<file path="src/rtl/psub_serial.sv">
// Multi-cycle lane-parallel saturating subtractor: Diff = A - B per two's-complement lane, one lane per cycle.
// Optional per-lane saturation status port is enabled by defining PSUB_LANE_STATUS_EN.
module psub_serial #(
   parameter  int LANES  = 4,
   parameter  int LANE_W = 4,
   localparam int DATA_W = LANES * LANE_W
) (
   input  logic              clk,
   input  logic              rst,
   input  logic              in_valid,
   output logic              in_ready,
   input  logic [DATA_W-1:0] A,
   input  logic [DATA_W-1:0] B,
   output logic              out_valid,
   input  logic              out_ready,
   output logic [DATA_W-1:0] Diff,
   output logic              Ovfl,
`ifdef PSUB_LANE_STATUS_EN
   output logic [LANES-1:0]  ovfl_lanes,
`endif
   output logic [1:0]        dbg_state
);

   // Handshake: a transfer happens on a rising edge where valid and ready are both high;
   // in_ready is high only in IDLE, out_valid only in DONE, and both depend on state alone.

   localparam int CNT_W = (LANES > 1) ? $clog2(LANES) : 1;
   localparam logic [CNT_W-1:0] LAST_LANE = CNT_W'(LANES - 1);

   typedef enum logic [1:0] {
      S_IDLE = 2'd0,
      S_CALC = 2'd1,
      S_DONE = 2'd2
   } state_t;

   state_t              state_q, state_d;
   logic [CNT_W-1:0]    cnt_q, cnt_d;
   logic                last_q, last_d;
   logic [DATA_W-1:0]   a_q, a_d;
   logic [DATA_W-1:0]   b_q, b_d;
   logic [DATA_W-1:0]   diff_q, diff_d;
   logic                ovfl_q, ovfl_d;
`ifdef PSUB_LANE_STATUS_EN
   logic [LANES-1:0]    lanes_q, lanes_d;
`endif

   int unsigned         lane_base;
   logic [LANE_W-1:0]   lane_a;
   logic [LANE_W-1:0]   lane_b;
   logic [LANE_W-1:0]   lane_r;
   logic [LANE_W-1:0]   lane_sat;
   logic                lane_pos;
   logic                lane_neg;

   // Shared lane adder: r = a + ~b + 1, saturated from the three sign bits.
   always_comb begin
      lane_base = int'(cnt_q) * LANE_W;
      lane_a    = a_q[lane_base +: LANE_W];
      lane_b    = b_q[lane_base +: LANE_W];
      lane_r    = lane_a + ~lane_b + LANE_W'(1);
      lane_pos  = ~lane_a[LANE_W-1] &  lane_b[LANE_W-1] &  lane_r[LANE_W-1];
      lane_neg  =  lane_a[LANE_W-1] & ~lane_b[LANE_W-1] & ~lane_r[LANE_W-1];
      if (lane_pos) begin
         lane_sat = {1'b0, {(LANE_W-1){1'b1}}};
      end else if (lane_neg) begin
         lane_sat = {1'b1, {(LANE_W-1){1'b0}}};
      end else begin
         lane_sat = lane_r;
      end
   end

   always_comb begin
      state_d = state_q;
      cnt_d   = cnt_q;
      last_d  = last_q;
      a_d     = a_q;
      b_d     = b_q;
      diff_d  = diff_q;
      ovfl_d  = ovfl_q;
`ifdef PSUB_LANE_STATUS_EN
      lanes_d = lanes_q;
`endif
      case (state_q)
         S_IDLE: begin
            if (in_valid) begin
               a_d     = A;
               b_d     = B;
               diff_d  = '0;
               ovfl_d  = 1'b0;
               cnt_d   = '0;
               last_d  = 1'b0;
`ifdef PSUB_LANE_STATUS_EN
               lanes_d = '0;
`endif
               state_d = S_CALC;
            end
         end
         S_CALC: begin
            // After the last lane is written, one more CALC cycle is spent before DONE.
            if (last_q) begin
               last_d  = 1'b0;
               state_d = S_DONE;
            end else begin
               diff_d[lane_base +: LANE_W] = lane_sat;
               ovfl_d = ovfl_q | lane_pos | lane_neg;
`ifdef PSUB_LANE_STATUS_EN
               lanes_d[cnt_q] = lane_pos | lane_neg;
`endif
               if (cnt_q == LAST_LANE) begin
                  cnt_d  = '0;
                  last_d = 1'b1;
               end else begin
                  cnt_d  = cnt_q + CNT_W'(1);
               end
            end
         end
         S_DONE: begin
            if (out_ready) begin
               state_d = S_IDLE;
            end
         end
         default: begin
            state_d = S_IDLE;
         end
      endcase
   end

   always_ff @(posedge clk or posedge rst) begin
      if (rst) begin
         state_q <= S_IDLE;
         cnt_q   <= '0;
         last_q  <= 1'b0;
         a_q     <= '0;
         b_q     <= '0;
         diff_q  <= '0;
         ovfl_q  <= 1'b0;
`ifdef PSUB_LANE_STATUS_EN
         lanes_q <= '0;
`endif
      end else begin
         state_q <= state_d;
         cnt_q   <= cnt_d;
         last_q  <= last_d;
         a_q     <= a_d;
         b_q     <= b_d;
         diff_q  <= diff_d;
         ovfl_q  <= ovfl_d;
`ifdef PSUB_LANE_STATUS_EN
         lanes_q <= lanes_d;
`endif
      end
   end

   assign in_ready   = (state_q == S_IDLE);
   assign out_valid  = (state_q == S_DONE);
   assign Diff       = diff_q;
   assign Ovfl       = ovfl_q;
`ifdef PSUB_LANE_STATUS_EN
   assign ovfl_lanes = lanes_q;
`endif
   assign dbg_state  = state_q;

endmodule
</file>
<file path="config.mk">
export PLATFORM = ihp-sg13g2
export DESIGN_NAME = psub_serial
export DESIGN_NICKNAME = d
export VERILOG_FILES = /design/src/rtl/psub_serial.sv
export SDC_FILE = /design/constraint.sdc
export NUM_CORES = 1
export LEC_CHECK = 0
export CORE_MARGIN = 22
export CORE_UTILIZATION = 25
export CTS_CLUSTER_DIAMETER = 40
export CTS_CLUSTER_SIZE = 5
export DETAILED_ROUTE_END_ITERATION = 16
export DONT_BUFFER_PORTS = 1
export PLACE_DENSITY_LB_ADDON = 0.12
export SETUP_SLACK_MARGIN = 0.4
export SLEW_MARGIN = 20
export SYNTH_ARGS = -nofsm -noshare
export SYNTH_HDL_FRONTEND = slang
export SYNTH_SLANG_ARGS = --single-unit
</file>
<file path="constraint.sdc">
create_clock -name clk -period 1.7 [get_ports clk]
set_input_delay 0.51 -clock clk [delete_from_list [all_inputs] [get_ports clk]]
set_output_delay 0.51 -clock clk [all_outputs]
set_load 0.01 [all_outputs]
</file>
==> reports/metrics.csv, run 1 <==
stage,metric,value,unit
drt,Post-DRT Antenna Nets,0,
timing,worst rel slew slack,0.897,
placed_design,Post-DP Area,0.00475,mm^2
timing,Slew Limit Fails,0,
global_routing,Overflow after GRT,0,
cells_and_area,diodes inserted,0,
cells_and_area,"most common cell after layout, fill and taps aside",dfrbpq_1,
clock_tree,CTS Buf Count,9,
timing,RSZ-0062 raised after global routing,true,
floorplan,Site Rows,36,
global_routing,initial antenna violation count,0,
clock_tree,Root Driver,buf_4,
flow_run,max-cap violations,0,
timing,Final Hold Fails,0,
drt,DR top layer,Metal4,
worst_setup_path,CP Max Fanout,5,
worst_setup_path,CP Capture Type,register,
cells_and_area,area occupied by multi-input gates,0.00189,mm^2
cells_and_area,P&R area growth vs syn,9.41,%
worst_setup_path,CP arrival,1490,ps
timing,setup TNS,0,ps
drt,DRT Wirelength,9520,um
global_routing,GRT Total Usage,0.0400,
yosys,number of distinct library cells after synthesis,26,
yosys,#FFs+latches synth,54,
clock_tree,CTS tree,done,
floorplan,core box area,0.0186,mm^2
timing,number of setup violations in the final report,0,
timing,max-fanout violation count,0,
drt,drt wl/cell,36.8,um
yosys,syn_nets,248,
drt,DR vias/cell,6.39,
yosys,Synth area leader,dfrbpq_1,
clock_tree,H-tree levels,3,
yosys,cell count after synthesis,212,
floorplan,DIE HEIGHT,181,um
yosys,largest cells by area after synthesis,"dfrbpq_1 (56%), mux2_1 (13%), mux4_1 (6.5%), o21ai_1 (4.5%), nand2_1 (3.1%)",
placed_design,DP Wirelength,7430,um
min_path,HP Class,reg -> reg,
drt,Metal3 routed WL,4770,um
cells_and_area,Final Non-Filler Cells,259,
timing,Final min period,1380,ps
drt,wire length on Metal4,12,um
clock_tree,clk buf depth,2,
yosys,synth warn,1,
cells_and_area,Final #Nets,290,
yosys,Yosys top cell area share,0.564,
drt,vias,1655,
yosys,sequential fraction of the synthesis area,0.564,
drt,WL Metal2,4730,um
timing,post-route clock period utilization,0.809,
clock_tree,# clock sinks,54,
global_routing,number of global-route vias before repair,1842,
drt,Initial DRT Pass Iterations,3,
placed_design,port buffer count,0,
floorplan,# Taps,0,
timing,fmax,0.727,GHz
timing,PnR worst setup slack,325,ps
global_routing,largest net degree at the start of global routing,9,
cells_and_area,most frequent cells in the layout,"dfrbpq_1 (51), mux2_1 (34), buf_1 (30)",
cells_and_area,sequential standard cell area,0.00265,mm^2
timing,Worst-Margin Slew,259,ps
clock_tree,Hold Buf Count CTS,0,
yosys,Mean Syn Cell Area,22.1,um^2
worst_setup_path,CP Class,reg -> reg,
cells_and_area,layout cell share with drive strength beyond 1,0.162,
worst_setup_path,CP startpoint kind,register,
placed_design,Setup WS pre-CTS,87.8,ps
placed_design,count of placed standard cells including taps,227,
drt,1st-iter DRT viols,47,
floorplan,IO Pins,57,
global_routing,first-pass GRT wire length,13900,um
floorplan,Starting Density,0.252,
clock_tree,Clock Latency Late Sink,240,ps
clock_tree,Worst-path clk slew,60,ps
yosys,"Cell Area, Synth",0.00469,mm^2
worst_setup_path,Critical Path RT,1820,ps
floorplan,DIE AREA,0.0327,mm^2
floorplan,Die X,181,um
outcome,outcome,completed,
timing,Worst Clk Skew,10.8,ps
cells_and_area,Filler Cells Inserted,1255,
drt,DRC,0,
placed_design,gp weighted congestion,0.514,
cells_and_area,fin area,0.00513,mm^2
kinds of logic after synthesis:
group / Yosys count / synth area share
muxes: 42 / 0.197
xor gates and xnor gates: 3 / 0.00929
AOI/OAI and AO/OA: 39 / 0.0836
DFF: 54 / 0.564
buffers and inverters: 16 / 0.0418
and+or+nand+nor: 58 / 0.104
cell type report:
cell class | instances | area share
Sequential cell | 54 | 0.517
Multi-Input combinational cell | 142 | 0.368
Clock inverter | 2 | 0.00212
Timing Repair Buffer | 40 | 0.0715
Clock buffer | 14 | 0.0326
Inverter | 7 | 0.00885
registers in the layout, indices dropped and copies added (netlist names):
name and cells:
Ovfl 1, last_q 1, cnt_q 2, dbg_state 2, b_q 16, Diff 16, a_q 16
timing repair:
action	in CTS	in global routing
endpoints found under the setup margin	18	19
pin swaps	10	6
setup buffers	9	7
resized for setup	8	8
worst paths after layout:
check	start	endpoint	slack (ps)	cells after the start
worst max-delay path	cnt_q[1]	Ovfl	320	7
worst min-delay path	Diff[13]	Diff[13]	320	2
worst max register to register	cnt_q[1]	Ovfl	320	7
worst min register to register	Diff[13]	Diff[13]	320	2
max in group asynchronous	rst	b_q[10]	880	3
min in group asynchronous	rst	dbg_state[1]	450	1
cell usage after synthesis, drive strengths merged:
library cell / count
nand2: 20
nor2: 9
mux2: 34
nor3: 1
mux4: 8
xnor2: 3
dfrbpq: 54
nand3: 4
nor2b: 7
a21o: 5
buf: 9
and3: 1
or2: 2
nand2b: 12
a221oi: 1
a21oi: 8
nand3b: 2
inv: 7
a22oi: 2
o21ai: 23
stage by stage:
| step | hold WS [ps] | util |
|---|---|---|
| floorplan | 288 | - |
| global placement | 310 | 0.255 |
| detailed placement | 310 | 0.255 |
| CTS | 325 | 0.271 |
| global route | 330 | 0.275 |
| finish | 321 | 0.275 |
worst max-delay path: stages, from the launching register on:
cell      delay, ps
dfrbpq_2        240
buf_8           100
mux4_1          290
nor2b_1         110
a21oi_1         110
a21o_2          170
mux2_1          170
o21ai_1          70
layer usage:
metal,track usage,vias to the layer above
Metal1,-,889
Metal2,0.0894,762
Metal3,0.0723,4
Metal4,0,0
Metal5,0,-
Power of run 1 is not shown: default switching activity piles up to over one toggle a cycle in this logic, so the estimate is an artifact.
==> run 2, diff against run 1 <==
- ABC_AREA: default -> 1
- clock period: 1.7 -> 1.2 ns (I/O delays scaled with it)
==> reports/metrics.csv, run 2 <==
stage,metric,value,unit,change
outcome,failing checks,negative setup slack,,
timing,Worst Clk Skew,11.7,ps,+0.939 ps
placed_design,Setup WS pre-CTS,-231,ps,-318 ps
timing,PnR worst setup slack,-167,ps,-492 ps
yosys,ys flop type,dfrbpq_1,,
floorplan,DIE HEIGHT,182,um,+0.69%
floorplan,Die X,182,um,+0.69%
timing,RSZ-0062 raised after global routing,true,,
yosys,sequential fraction of the synthesis area,0.554,,-0.0101
timing,Final min period,1370,ps,-8.05 ps
yosys,Mean Syn Cell Area,17.6,um^2,-20%
timing,Slew Limit Fails,0,,unchanged
clock_tree,clk buf depth,2,,unchanged
timing,fmax,0.731,GHz,+0.59%
floorplan,core box area,0.0187,mm^2,+0.70%
worst_setup_path,CP max-delay cell,dfrbpq_2,,
flow_run,max-cap violations,0,,unchanged
timing,Final Hold Fails,0,,unchanged
drt,Post-DRT Antenna Nets,0,,unchanged
worst_setup_path,CP startpoint kind,register,,
floorplan,# Taps,0,,unchanged
yosys,top-count cell post-synth,nand2_1,,
worst_setup_path,crit-path max cell delay,260,ps,-30 ps
floorplan,DIE AREA,0.0332,mm^2,+1.4%
placed_design,port buffer count,0,,unchanged
global_routing,initial antenna violation count,0,,unchanged
drt,Initial DRT Pass Iterations,4,,+1
cells_and_area,diodes inserted,0,,unchanged
clock_tree,CTS tree,done,,
clock_tree,Hold Buf Count CTS,0,,unchanged
floorplan,IO Pins,57,,unchanged
worst_setup_path,CP bufs+invs,3,,+2
drt,DRC,0,,unchanged
timing,post-route clock period utilization,1.14,,+0.330
yosys,"Cell Area, Synth",0.00477,mm^2,+1.8%
drt,DRT Wirelength,10300,um,+8.1%
floorplan,Starting Density,0.255,,+0.00279
cells_and_area,layout cell share with drive strength beyond 1,0.318,,+0.156
yosys,syn_nets,307,,+24%
yosys,synth warn,1,,unchanged
worst_setup_path,CP Max Fanout,7,,+2
yosys,#FFs+latches synth,54,,unchanged
yosys,Synth area leader,dfrbpq_1,,
timing,number of setup violations in the final report,17,,+17
timing,worst rel slew slack,0.895,,-0.00211
placed_design,DP Wirelength,8140,um,+9.6%
cells_and_area,P&R area growth vs syn,21.8,%,
global_routing,number of global-route vias before repair,2088,,+13%
clock_tree,CTS Buf Count,9,,unchanged
cells_and_area,Final Non-Filler Cells,346,,+34%
yosys,cell count after synthesis,271,,+28%
timing,Worst-Margin Slew,264,ps,+5.30 ps
worst_setup_path,Critical Path RT,1340,ps,-480 ps
clock_tree,Clock Latency Late Sink,250,ps,about the same
global_routing,GRT Total Usage,0.0429,,+0.00285
outcome,outcome,"finished, violations left",,
global_routing,largest net degree at the start of global routing,9,,unchanged
min_path,HP Class,in -> reg,,
placed_design,count of placed standard cells including taps,316,,+39%
cells_and_area,final core utilization,0.310,,+0.0346
global_routing,first-pass GRT wire length,15100,um,+8.6%
placed_design,gp weighted congestion,0.498,,-3.1%
cells_and_area,"most common cell after layout, fill and taps aside",buf_1,,
cells_and_area,Final #Nets,377,,+30%
global_routing,Overflow after GRT,0,,unchanged
worst_setup_path,CP Class,reg -> reg,,
worst_setup_path,crit-path cells,nand2_2 > buf_1 > o21ai_1 > a221oi_1 > nand2_1 > inv_1 > nand3_1 > buf_2 > nand2_2 > nand2_2 > nand2_1 > nand2_1,,
floorplan,Site Rows,36,,unchanged
timing,max-fanout violation count,0,,unchanged
worst_setup_path,CP top delay family,simple AND/OR/NAND/NOR gates,,
worst_setup_path,CP Capture Type,register,,
yosys,largest cells by area after synthesis,"dfrbpq_1 (55%), mux2_1 (9.9%), nand2_1 (9.1%), inv_1 (3.0%), nand2_2 (3.0%)",,
drt,drt wl/cell,29.7,um,-19%
yosys,Yosys top cell area share,0.554,,-0.0101
clock_tree,Worst-path clk slew,60,ps,about the same
worst_setup_path,CP arrival,1510,ps,+20 ps
drt,DR vias/cell,5.54,,-13%
drt,1st-iter DRT viols,61,,+30%
clock_tree,Root Driver,buf_4,,
yosys,number of distinct library cells after synthesis,25,,-3.8%
clock_tree,H-tree levels,3,,unchanged
drt,vias,1917,,+16%
cells_and_area,most frequent cells in the layout,"buf_1 (49), nand2_1 (48), dfrbpq_1 (34)",,
clock_tree,# clock sinks,54,,unchanged
yosys,leading cell types by count after synthesis,"nand2_1 (60), dfrbpq_1 (54), inv_1 (26), mux2_1 (26), nor2_1 (18)",,
[run 2: cell count changes after synthesis, moves of 4 or more]
cell      delta
o21ai_1     -10
nand2b_1    -11
inv_1       +20
nand2_2     +13
nand3_1      +4
nand2_1     +40
nor2_1       +9
mux4_1       -8
mux2_1       -8
nor2_2       +9
a21oi_1      +6
a21o_1       -5
[run 2: final timing paths]
check	slack, ps	startpoint	cells past startpoint	end
max	-170	cnt_q[0]	12	Diff[9]
min	220	A[0]	2	a_q[0]
max reg2reg	-170	cnt_q[0]	12	Diff[9]
min reg2reg	300	a_q[10]	2	a_q[10]
max in group asynchronous	580	rst	3	b_q[15]
min in group asynchronous	280	rst	1	a_q[13]
[run 2: worst register-to-register path, delay by kind of cell, from the launching register on]
kind	cells	stage delay, ps
and+or+nand+nor	7	530
DFF	1	260
AOI/OAI and AO/OA	2	250
buffers and inverters	3	240
[run 2: metal layers]
layer,wire [um],vias up,GRT usage,share of wire
Metal1,-,1061,-,-
Metal2,5680,848,0.108,0.55
Metal3,4530,8,0.0680,0.44
Metal4,71,0,0,0.0069
Metal5,0,-,0,0
[run 2: area by class of cell]
| cell class | instances | area [um^2] |
|---|---|---|
| clock buffers | 14 | 167 |
| clock inverters | 2 | 10.9 |
| fillers | 1263 | 12900 |
| inverters | 30 | 196 |
| multi-input cells | 180 | 1910 |
| flip-flops and latches | 54 | 2680 |
| repair buffers | 66 | 844 |
[run 2: kinds of logic after synthesis]
kind of cell / Yosys count / share of synthesized area
AOI/OAI and AO/OA: 30 / 0.0604
xor gates and xnor gates: 4 / 0.0122
buffers and inverters: 37 / 0.0669
DFF: 54 / 0.554
muxes: 26 / 0.0989
and+or+nand+nor: 120 / 0.207
[run 2: what timing repair did]
action                     in CTS  in global routing
pin swaps                      11                  6
setup endpoints to repair      70                 71
resized for setup              55                 10
setup buffers                  12                  2
gates cloned                    0                  0
[run 2: through the flow]
step / TNS (ps) / area (um^2) / hold slack, ps
2_1_floorplan: -201 / 4930 / 268
3_3_place_gp: -2990 / 5110 / 287
3_5_place_dp: -3100 / 5110 / 292
4_1_cts: -2540 / 5740 / 211
5_1_grt: -4870 / 5810 / 194
6_report: -2510 / 5810 / 223
Power of run 2 is left out for the same reason.
==> run 3, diff against run 2 <==
- clock period: 1.2 -> 1.7 ns (I/O delays scaled with it)
==> reports/metrics.csv, run 3 (synthesis gave the netlist of run 2 again) <==
stage,metric,value,unit,change
global_routing,GRT Metal4 Usage,0,,unchanged
clock_tree,# clock sinks,54,,unchanged
timing,post-route clock period utilization,0.834,,-0.306
clock_tree,Root Driver,buf_4,,
timing,Worst-Margin Slew,237,ps,-26.7 ps
drt,wire length on Metal4,31,um,-56%
drt,DRT Wirelength,9960,um,-3.1%
timing,PnR worst setup slack,283,ps,+450 ps
clock_tree,Worst-path clk slew,50,ps,about the same
cells_and_area,Final #Nets,350,,-7.2%
floorplan,Starting Density,0.255,,unchanged
worst_setup_path,CP top delay family,simple AND/OR/NAND/NOR gates,,
floorplan,Die X,182,um,unchanged
timing,Final min period,1420,ps,+50.3 ps
worst_setup_path,CP dominant cell by count,nand2_2,,
worst_setup_path,CP Max Fanout,5,,-2
cells_and_area,sequential standard cell area,0.00265,mm^2,-1.2%
worst_setup_path,CP startpoint kind,register,,
timing,max-fanout violation count,0,,unchanged
global_routing,Global Route Metal2 Usage,0.0946,,-0.0134
global_routing,largest net degree at the start of global routing,9,,unchanged
timing,Min Hold Slack,300,ps,+77.0 ps
timing,RSZ-0062 raised after global routing,true,,
worst_setup_path,CP bufs+invs,2,,-1
drt,WL Metal2,4910,um,-14%
clock_tree,CTS Buf Count,9,,unchanged
drt,DRC,0,,unchanged
floorplan,Site Rows,36,,unchanged
drt,1st-iter DRT viols,48,,-21%
flow_run,max-cap violations,0,,unchanged
global_routing,Overflow after GRT,0,,unchanged
worst_setup_path,CP max-delay cell,dfrbpq_2,,
timing,Slew Limit Fails,0,,unchanged
worst_setup_path,crit-path max cell delay,250,ps,about the same
cells_and_area,Filler Cells Inserted,1279,,+1.3%
global_routing,busiest grt layer,Metal2,,
cells_and_area,P&R area growth vs syn,9.35,%,
worst_setup_path,CP Class,reg -> reg,,
cells_and_area,most frequent cells in the layout,"dfrbpq_1 (51), nand2_1 (50), mux2_1 (26), inv_1 (26), buf_1 (26)",,
timing,Worst Clk Skew,5.92,ps,-5.77 ps
global_routing,GRT Metal3 Usage,0.0757,,+0.00770
drt,DR vias/cell,5.78,,+4.3%
placed_design,port buffer count,0,,unchanged
placed_design,DP Wirelength,8150,um,+0.11%
drt,drt wl/cell,31.7,um,+6.7%
timing,number of setup violations in the final report,0,,-17
global_routing,initial antenna violation count,0,,unchanged
clock_tree,Clock Latency Late Sink,230,ps,-20 ps
clock_tree,H-tree levels,3,,unchanged
min_path,HP Class,reg -> reg,,
cells_and_area,fin area,0.00522,mm^2,-10%
cells_and_area,area occupied by multi-input gates,0.00186,mm^2,-2.8%
worst_setup_path,crit-path cells,buf_8 > nand2_2 > nor2b_1 > nor2_1 > nand2_1 > nor2_2 > o21ai_1 > nand2_2 > nand3_1 > buf_4 > nand2_2 > nand2_2 > nand2_1 > nand2_1,,
cells_and_area,diodes inserted,0,,unchanged
worst_setup_path,CP Capture Type,register,,
drt,vias,1814,,-5.4%
clock_tree,CTS tree,done,,
timing,worst rel slew slack,0.905,,+0.0107
floorplan,IO Pins,57,,unchanged
cells_and_area,"most common cell after layout, fill and taps aside",dfrbpq_1,,
timing,fmax,0.705,GHz,-3.5%
timing,setup TNS,0,ps,+2510 ps
clock_tree,clk buf depth,2,,unchanged
global_routing,first-pass GRT wire length,15000,um,-0.67%
timing,Final Hold Fails,0,,unchanged
drt,Post-DRT Antenna Nets,0,,unchanged
placed_design,gp weighted congestion,0.507,,+1.8%
global_routing,number of global-route vias before repair,2058,,-1.4%
outcome,outcome,completed,,
global_routing,GRT Total Usage,0.0421,,-0.000739
clock_tree,Hold Buf Count CTS,0,,unchanged
drt,Initial DRT Pass Iterations,4,,unchanged
placed_design,Post-DP Area,0.00484,mm^2,-5.2%
floorplan,DIE AREA,0.0332,mm^2,unchanged
floorplan,core box area,0.0187,mm^2,unchanged
worst_setup_path,Critical Path RT,1820,ps,+480 ps
floorplan,DIE HEIGHT,182,um,unchanged
floorplan,# Taps,0,,unchanged
placed_design,Setup WS pre-CTS,76.5,ps,+307 ps
cells_and_area,layout cell share with drive strength beyond 1,0.220,,-0.0982
worst_setup_path,CP arrival,1540,ps,+30 ps
drt,Metal3 routed WL,5020,um,+11%
-- run 3: changes by cell type in the layout (fill, tap and decap cells not counted), moves of 7 or more --
cell / before / now
buf_16: 8 / 0
nor2_2: 19 / 12
nor2_1: 8 / 15
dfrbpq_2: 20 / 3
dfrbpq_1: 34 / 51
buf_1: 49 / 26
-- run 3: routing by layer --
layer,share of wire,vias to the layer above
Metal2,0.49,810
Metal1,-,998
Metal5,0,-
Metal4,0.0031,0
Metal3,0.50,6
-- run 3: worst reg2reg max path, stage by stage (launching register included) --
cell	delay, ps
dfrbpq_2	250
buf_8	100
nand2_2	90
nor2b_1	80
nor2_1	40
nand2_1	70
nor2_2	50
o21ai_1	150
nand2_2	90
nand3_1	70
buf_4	110
nand2_2	50
nand2_2	70
nand2_1	60
nand2_1	40
-- run 3: what timing repair did --
item	CTS	global route
endpoints found under the setup margin	25	30
pin swaps	10	7
gates resized for setup	18	10
setup buffers	8	8
-- run 3: worst paths after layout --
path | start | to | slack [ps] | cells past startpoint
worst min register to register | a_q[7] | a_q[7] | 300 | 2
worst max register to register | cnt_q[1] | Diff[1] | 280 | 14
worst min-delay path | a_q[7] | a_q[7] | 300 | 2
min in group asynchronous | rst | b_q[4] | 460 | 1
max in group asynchronous | rst | Diff[1] | 820 | 3
worst max-delay path | cnt_q[1] | Diff[1] | 280 | 14
-- run 3: layout make-up --
cell class                 count  share of cell area
clock buffer                   9              0.0250
clock inverter                 2             0.00209
inverter                      30              0.0369
multi-input combinational    180               0.356
sequential                    54               0.508
timing repair buffer          39              0.0720
-- run 3: stage by stage --
stage,std cells,utilization
final,314,0.278
after global routing,314,0.278
after CTS,306,0.273
after detailed placement,287,0.258
after global placement,287,0.258
after floorplan,271,-
Power of run 3 is left out for the same reason.
